==> src/rtl/uart_pkg.sv <==
// Shared types and constants for the buffered UART transmitter.
// Serializer state encoding and frame geometry live here.
package uart_pkg;

  typedef enum logic [1:0] {
    ST_IDLE,
    ST_START,
    ST_DATA,
    ST_STOP
  } uart_state_e;

  localparam int UART_DATA_BITS  = 8;
  localparam int UART_FRAME_BITS = 10;

endpackage

==> src/rtl/uart_tx_fifo.sv <==
// Small synchronous FIFO holding bytes waiting for the serializer.
// Read data is the entry at the read pointer; no write-to-read bypass.
module uart_tx_fifo #(
  parameter int AW = 2,
  parameter int W  = 8
) (
  input  logic          clk,
  input  logic          rst,
  input  logic          push,
  input  logic [W-1:0]  wdata,
  input  logic          pop,
  output logic [W-1:0]  rdata,
  output logic          full,
  output logic          empty,
  output logic [AW:0]   count
);

  localparam int DEPTH = 1 << AW;
  localparam logic [AW:0] FULL_CNT = (AW+1)'(DEPTH);

  logic [W-1:0]  mem [DEPTH];
  logic [AW-1:0] wr_ptr;
  logic [AW-1:0] rd_ptr;
  logic          do_push;
  logic          do_pop;

  assign full    = (count == FULL_CNT);
  assign empty   = (count == '0);
  assign do_push = push && !full;
  assign do_pop  = pop && !empty;
  assign rdata   = mem[rd_ptr];

  always_ff @(posedge clk) begin
    if (do_push) begin
      mem[wr_ptr] <= wdata;
    end
  end

  // Pointers are exactly AW bits wide so they wrap modulo depth.
  always_ff @(posedge clk) begin
    if (rst) begin
      wr_ptr <= '0;
      rd_ptr <= '0;
      count  <= '0;
    end else begin
      if (do_push) begin
        wr_ptr <= wr_ptr + 1'b1;
      end
      if (do_pop) begin
        rd_ptr <= rd_ptr + 1'b1;
      end
      unique case ({do_push, do_pop})
        2'b10:   count <= count + 1'b1;
        2'b01:   count <= count - 1'b1;
        default: count <= count;
      endcase
    end
  end

endmodule

==> src/rtl/uart_tx_buffered.sv <==
// Buffered 8N1 UART transmitter: valid/ready byte intake, FIFO,
// and a serializer that sends frames back to back with no idle gap.
module uart_tx_buffered #(
  parameter int DIVIDER = 4,
  parameter int FIFO_AW = 2
) (
  input  logic               CLK,
  input  logic               rst,
  input  logic [7:0]         in_data,
  input  logic               in_valid,
  output logic               in_ready,
  output logic               tx,
  output logic               busy,
  output logic [FIFO_AW:0]   fifo_count
);

  import uart_pkg::*;

  localparam int BW = (DIVIDER > 1) ? $clog2(DIVIDER) : 1;
  localparam logic [BW-1:0] BAUD_LAST = BW'(DIVIDER - 1);
  localparam logic [2:0] BIT_LAST = 3'(UART_DATA_BITS - 1);

  uart_state_e state;
  logic [BW-1:0] baud;
  logic [2:0]    bit_cnt;
  logic [7:0]    shreg;

  logic          push;
  logic          pop;
  logic          full;
  logic          empty;
  logic          tick;
  logic [7:0]    rd_data;

  assign in_ready = !full;
  assign push     = in_valid && !full;
  assign tick     = (baud == BAUD_LAST);

  // Pop from IDLE, or at the end of a stop bit to chain frames.
  assign pop = !empty &&
               ((state == ST_IDLE) ||
                (state == ST_STOP && tick));

  assign busy = (fifo_count != '0) ||
                (state != ST_IDLE);

  uart_tx_fifo #(
    .AW (FIFO_AW),
    .W  (8)
  ) u_fifo (
    .clk   (CLK),
    .rst   (rst),
    .push  (push),
    .wdata (in_data),
    .pop   (pop),
    .rdata (rd_data),
    .full  (full),
    .empty (empty),
    .count (fifo_count)
  );

  always_ff @(posedge CLK) begin
    if (rst) begin
      state   <= ST_IDLE;
      baud    <= '0;
      bit_cnt <= '0;
      shreg   <= '0;
      tx      <= 1'b1;
    end else begin
      unique case (state)
        ST_IDLE: begin
          baud <= '0;
          tx   <= 1'b1;
          if (!empty) begin
            shreg <= rd_data;
            tx    <= 1'b0;
            state <= ST_START;
          end
        end
        ST_START: begin
          if (tick) begin
            baud    <= '0;
            bit_cnt <= '0;
            tx      <= shreg[0];
            state   <= ST_DATA;
          end else begin
            baud <= baud + 1'b1;
          end
        end
        ST_DATA: begin
          if (tick) begin
            baud <= '0;
            if (bit_cnt == BIT_LAST) begin
              tx    <= 1'b1;
              state <= ST_STOP;
            end else begin
              bit_cnt <= bit_cnt + 3'd1;
              shreg   <= shreg >> 1;
              tx      <= shreg[1];
            end
          end else begin
            baud <= baud + 1'b1;
          end
        end
        ST_STOP: begin
          if (tick) begin
            baud <= '0;
            if (!empty) begin
              shreg <= rd_data;
              tx    <= 1'b0;
              state <= ST_START;
            end else begin
              state <= ST_IDLE;
            end
          end else begin
            baud <= baud + 1'b1;
          end
        end
        default: begin
          state <= ST_IDLE;
          tx    <= 1'b1;
        end
      endcase
    end
  end

endmodule

==> config.mk <==
export PLATFORM = ihp-sg13g2
export DESIGN_NAME = uart_tx_buffered
export DESIGN_NICKNAME = d
export VERILOG_FILES = /design/src/rtl/uart_pkg.sv /design/src/rtl/uart_tx_fifo.sv /design/src/rtl/uart_tx_buffered.sv
export SDC_FILE = /design/constraint.sdc
export NUM_CORES = 1
export LEC_CHECK = 0
export BUFFER_PORTS_ARGS = -buffer_cell sg13g2_buf_4
export CAP_MARGIN = 25
export CORE_UTILIZATION = 30
export CTS_CLUSTER_DIAMETER = 30
export DETAILED_ROUTE_END_ITERATION = 10
export PLACE_DENSITY = 0.42
export SLEW_MARGIN = 5
export SYNTH_ARGS = -nofsm -noshare
export SYNTH_HDL_FRONTEND = slang
export SYNTH_HIERARCHICAL = 1
export SYNTH_SLANG_ARGS = --single-unit
==> constraint.sdc <==
create_clock -name CLK -period 2.1 [get_ports CLK]
set_clock_uncertainty 0.15 [all_clocks]
set_input_delay 0.42 -clock CLK [delete_from_list [all_inputs] [get_ports CLK]]
set_output_delay 0.42 -clock CLK [all_outputs]
set_load 0.01 [all_outputs]
==> impl_metrics.py <==
metrics = {
    "yosys": {
        "synth.distinct_cells": 35,
        "yosysTopAreaCell": "dfrbpq_1",
        "ys.flop_type": "dfrbpq_1",
        "yosysMostFrequentCell": "dfrbpq_1",
        "synthesis.area_mm2": 0.005215,
        "ys.warnings.count": 4,
        "ys_seq_elements": 57,
        "synth_common_cells": "57 x dfrbpq_1, 41 x mux2_1, 19 x nand2_1",
        "seq_area_frac_synth_pct": 53.55,
        "synthTopCellsByArea": "dfrbpq_1 54%, mux2_1 14%, mux4_1 5.8%, a21oi_1 3.0%, nand2_1 2.6%",
        "avgSynthCellArea_um2": 21.46,
        "syn_inst": 243,
        "synth.top_cell.area_share_pct": 53.55,
    },
    "drt": {
        "ant_nets": 0,
        "wl_metal4_um": 42,
        "drt_iter0_markers": 61,
        "via_count": 1886,
        "wl_per_cell_um": 23.97,
        "drt-pass1-iter-count": 4,
        "wl_um": 8223,
        "drt-metal2-wl_um": 4371,
        "avgViaCountPerCell": 5.499,
        "route.metal3.wl_um": 3809,
        "drc": 0,
    },
    "clock_network": {
        "postCtsSetupBuffers": 0,
        "cts_made_buffers": 17,
        "path_clk_slew_ps": 30,
        "clock-root-buffer": "buf_4",
        "clock_path_buffers": 2,
        "htreeDepth": 4,
        "cts-resized-gates": 0,
        "holdBufCountCts": 0,
        "clock-sinks": 57,
        "clk_latency_ps": 330,
        "tritoncts": "built",
    },
    "cells_and_area": {
        "antenna_cells": 0,
        "layout.nets": 349,
        "area_growth_syn_to_layout_pct": 19.03,
        "drive_above_1_share_pct": 13.12,
    },
    "setup_path": {
        "reg2reg_from": "u_fifo/count[0]",
        "required_ps": 2160,
        "cp-start-kind": "flop",
        "crit_arrival_ps": 1710,
        "crit_slowest_cell": "and2_1",
        "critPathBufInv": 0,
        "path_class": "flop to flop",
        "crit_path_end_kind": "flop",
        "rrSetupSlack_ps": 450,
        "rr_endpoint": "u_fifo/mem[1][4]",
        "reg2regPathDepth": 7,
        "cpLargestDelayFamily": "simple AND/OR/NAND/NOR gates",
        "slowest_delay_ps": 290,
        "critical_path.max_fanout": 8,
        "cp_cell_sequence": "nand2b_2 > nor2_1 > nor2b_1 > nand2_1 > a21oi_1 > and2_1 > mux2_1",
    },
    "global_route": {
        "grt_pass1_wl_um": 13180,
        "grt_pass1_vias": 2021,
        "grt-ovfl-total": 0,
        "grt_max_degree": 17,
        "grtUsageTotal_pct": 4.332,
        "antenna_found_initial": 0,
    },
    "sta": {
        "worstMarginPinSlew_ps": 430.4,
        "hold_violations": 0,
        "setup_viol": 0,
        "maxSlewHeadroom_pct": 82.84,
        "drv_fanout": 1,
        "slew_viol_final": 0,
        "fin_crit_ps": 1654,
        "rsz0062_at_grt": "no",
        "period_share_pct": 78.74,
        "tns_ps": 0,
        "max_clock_freq_mhz": 604.7,
    },
    "placed_design": {
        "place_hpwl_um": 5746,
        "port_buffers": 16,
        "gp_congestion": 0.4513,
    },
    "min_path": {
        "worstHoldEndpoint": "u_fifo/mem[1][1]",
        "min_path_cells": 2,
        "min_from": "in_data[1]",
        "hold_class": "input pin to flop",
    },
    "die": {
        "start_util_pct": 30.85,
        "die-area_mm2": 0.02784,
        "num_io_pins": 17,
        "dieHeight_um": 166.8,
        "core_mm2": 0.01690,
        "die_w_um": 166.8,
        "tap-cell-count": 0,
        "rows": 34,
    },
    "power_and_ir_drop": {
        "ir_drop_v": 0.004223,
        "power_mw": 3.129,
        "p_per_area_mw_per_mm2": 504.0,
        "leakagePower_nw": 695.5,
    },
    "run": {
        "maxCapViolCount": 0,
    },
    "status": {
        "violations": "max-fanout violations",
        "status": "complete, but fails checks",
    },
}
==> how the worst max path moves through the flow <==
stage	start	to	slack, ps	cells past startpoint
floorplan	u_fifo/count[0]	u_fifo/mem[0][0]	570	7
global placement	in_valid	u_fifo/mem[1][4]	370	6
detailed placement	in_valid	u_fifo/mem[1][3]	320	6
CTS	u_fifo/count[0]	u_fifo/mem[1][4]	410	7
global route	u_fifo/count[0]	u_fifo/mem[1][4]	300	7
finish	u_fifo/count[0]	u_fifo/mem[1][4]	450	7
==> stage by stage <==
stage          cell area, um2  utilization [%]  hold slack [ps]  setup slack (ps)  instances
6_report                 6207            36.72            144.5             446.4        343
5_1_grt                  6207            36.72            115.0             300.4        343
4_1_cts                  6207            36.72            130.1             407.2        343
3_5_place_dp             5777            34.18            143.9             317.1        319
3_3_place_gp             5777            34.18            138.0             367.6        319
2_1_floorplan            5614                -            122.2             572.7        298
==> placed cells by master, fill, tap and decap left out, drive strengths merged <==
master,synthesis,routed
nand2b,4,4
and3,2,2
a21o,1,1
nor3,10,10
nor2,11,11
mux2,41,41
and4,3,3
a21oi,17,17
nor4,2,2
a22oi,1,1
xnor2,3,3
nand3b,2,2
o21ai,10,10
buf,11,49
xor2,4,4
nor2b,13,13
tiehi,2,57
or3,1,1
nand3,4,4
a221oi,1,1
and2,3,3
mux4,8,8
nand2,22,22
dfrbpq,57,57
or4,1,1
inv,9,16
==> kinds of logic (layout without fill, tap and decap cells) <==
kind of cell | count (synthesis) | count (layout) | share of synthesized area [%]
compound gates | 30 | 30 | 5.427
flops | 57 | 57 | 53.55
xor+xnor | 7 | 7 | 1.949
other cells | 2 | 57 | 0.2784
simple gates | 78 | 78 | 14.13
buf+inv | 20 | 65 | 4.558
mux | 49 | 49 | 20.11
==> where the power goes <==
part / internal (mW) / total [mW] / switching (mW)
registers: 1.78 / 1.86 / 0.0854
clock network: 0.583 / 0.920 / 0.337
logic: 0.219 / 0.348 / 0.129
total: 2.58 / 3.13 / 0.551
==> worst reg2reg max path: cells and delay by family, from the launching register on <==
kind	cells	stage delay [ps]
flops	1	230
compound gates	1	160
mux	1	220
simple gates	5	770
==> flip-flops by register name, summed over array words and instances, names as in the netlist, named ones only <==
name	count
u_fifo/count	3
bit_cnt	3
baud	2
u_fifo/mem	32
u_fifo/wr_ptr	2
shreg	8
u_fifo/rd_ptr	2
tx	1
state	2
==> final cells by class <==
| class | instances | area, um2 |
|---|---|---|
| Clock inverter | 7 | 38.10 |
| Sequential cell | 57 | 2792 |
| Tie cell | 57 | 413.7 |
| Clock buffer | 17 | 391.9 |
| Timing Repair Buffer | 32 | 352.0 |
| Fill cell | 1090 | 10700 |
| Inverter | 9 | 48.99 |
| Multi-Input combinational cell | 164 | 2170 |
==> layer usage <==
| metal | share of wire (%) | track usage, % | up-vias |
|---|---|---|---|
| Metal1 | - | - | 1053 |
| Metal4 | 0.51 | 0 | 0 |
| Metal5 | 0 | 0 | - |
| Metal2 | 53 | 10.42 | 825 |
| Metal3 | 46 | 7.255 | 8 |
(Power assumes the default switching activity.)
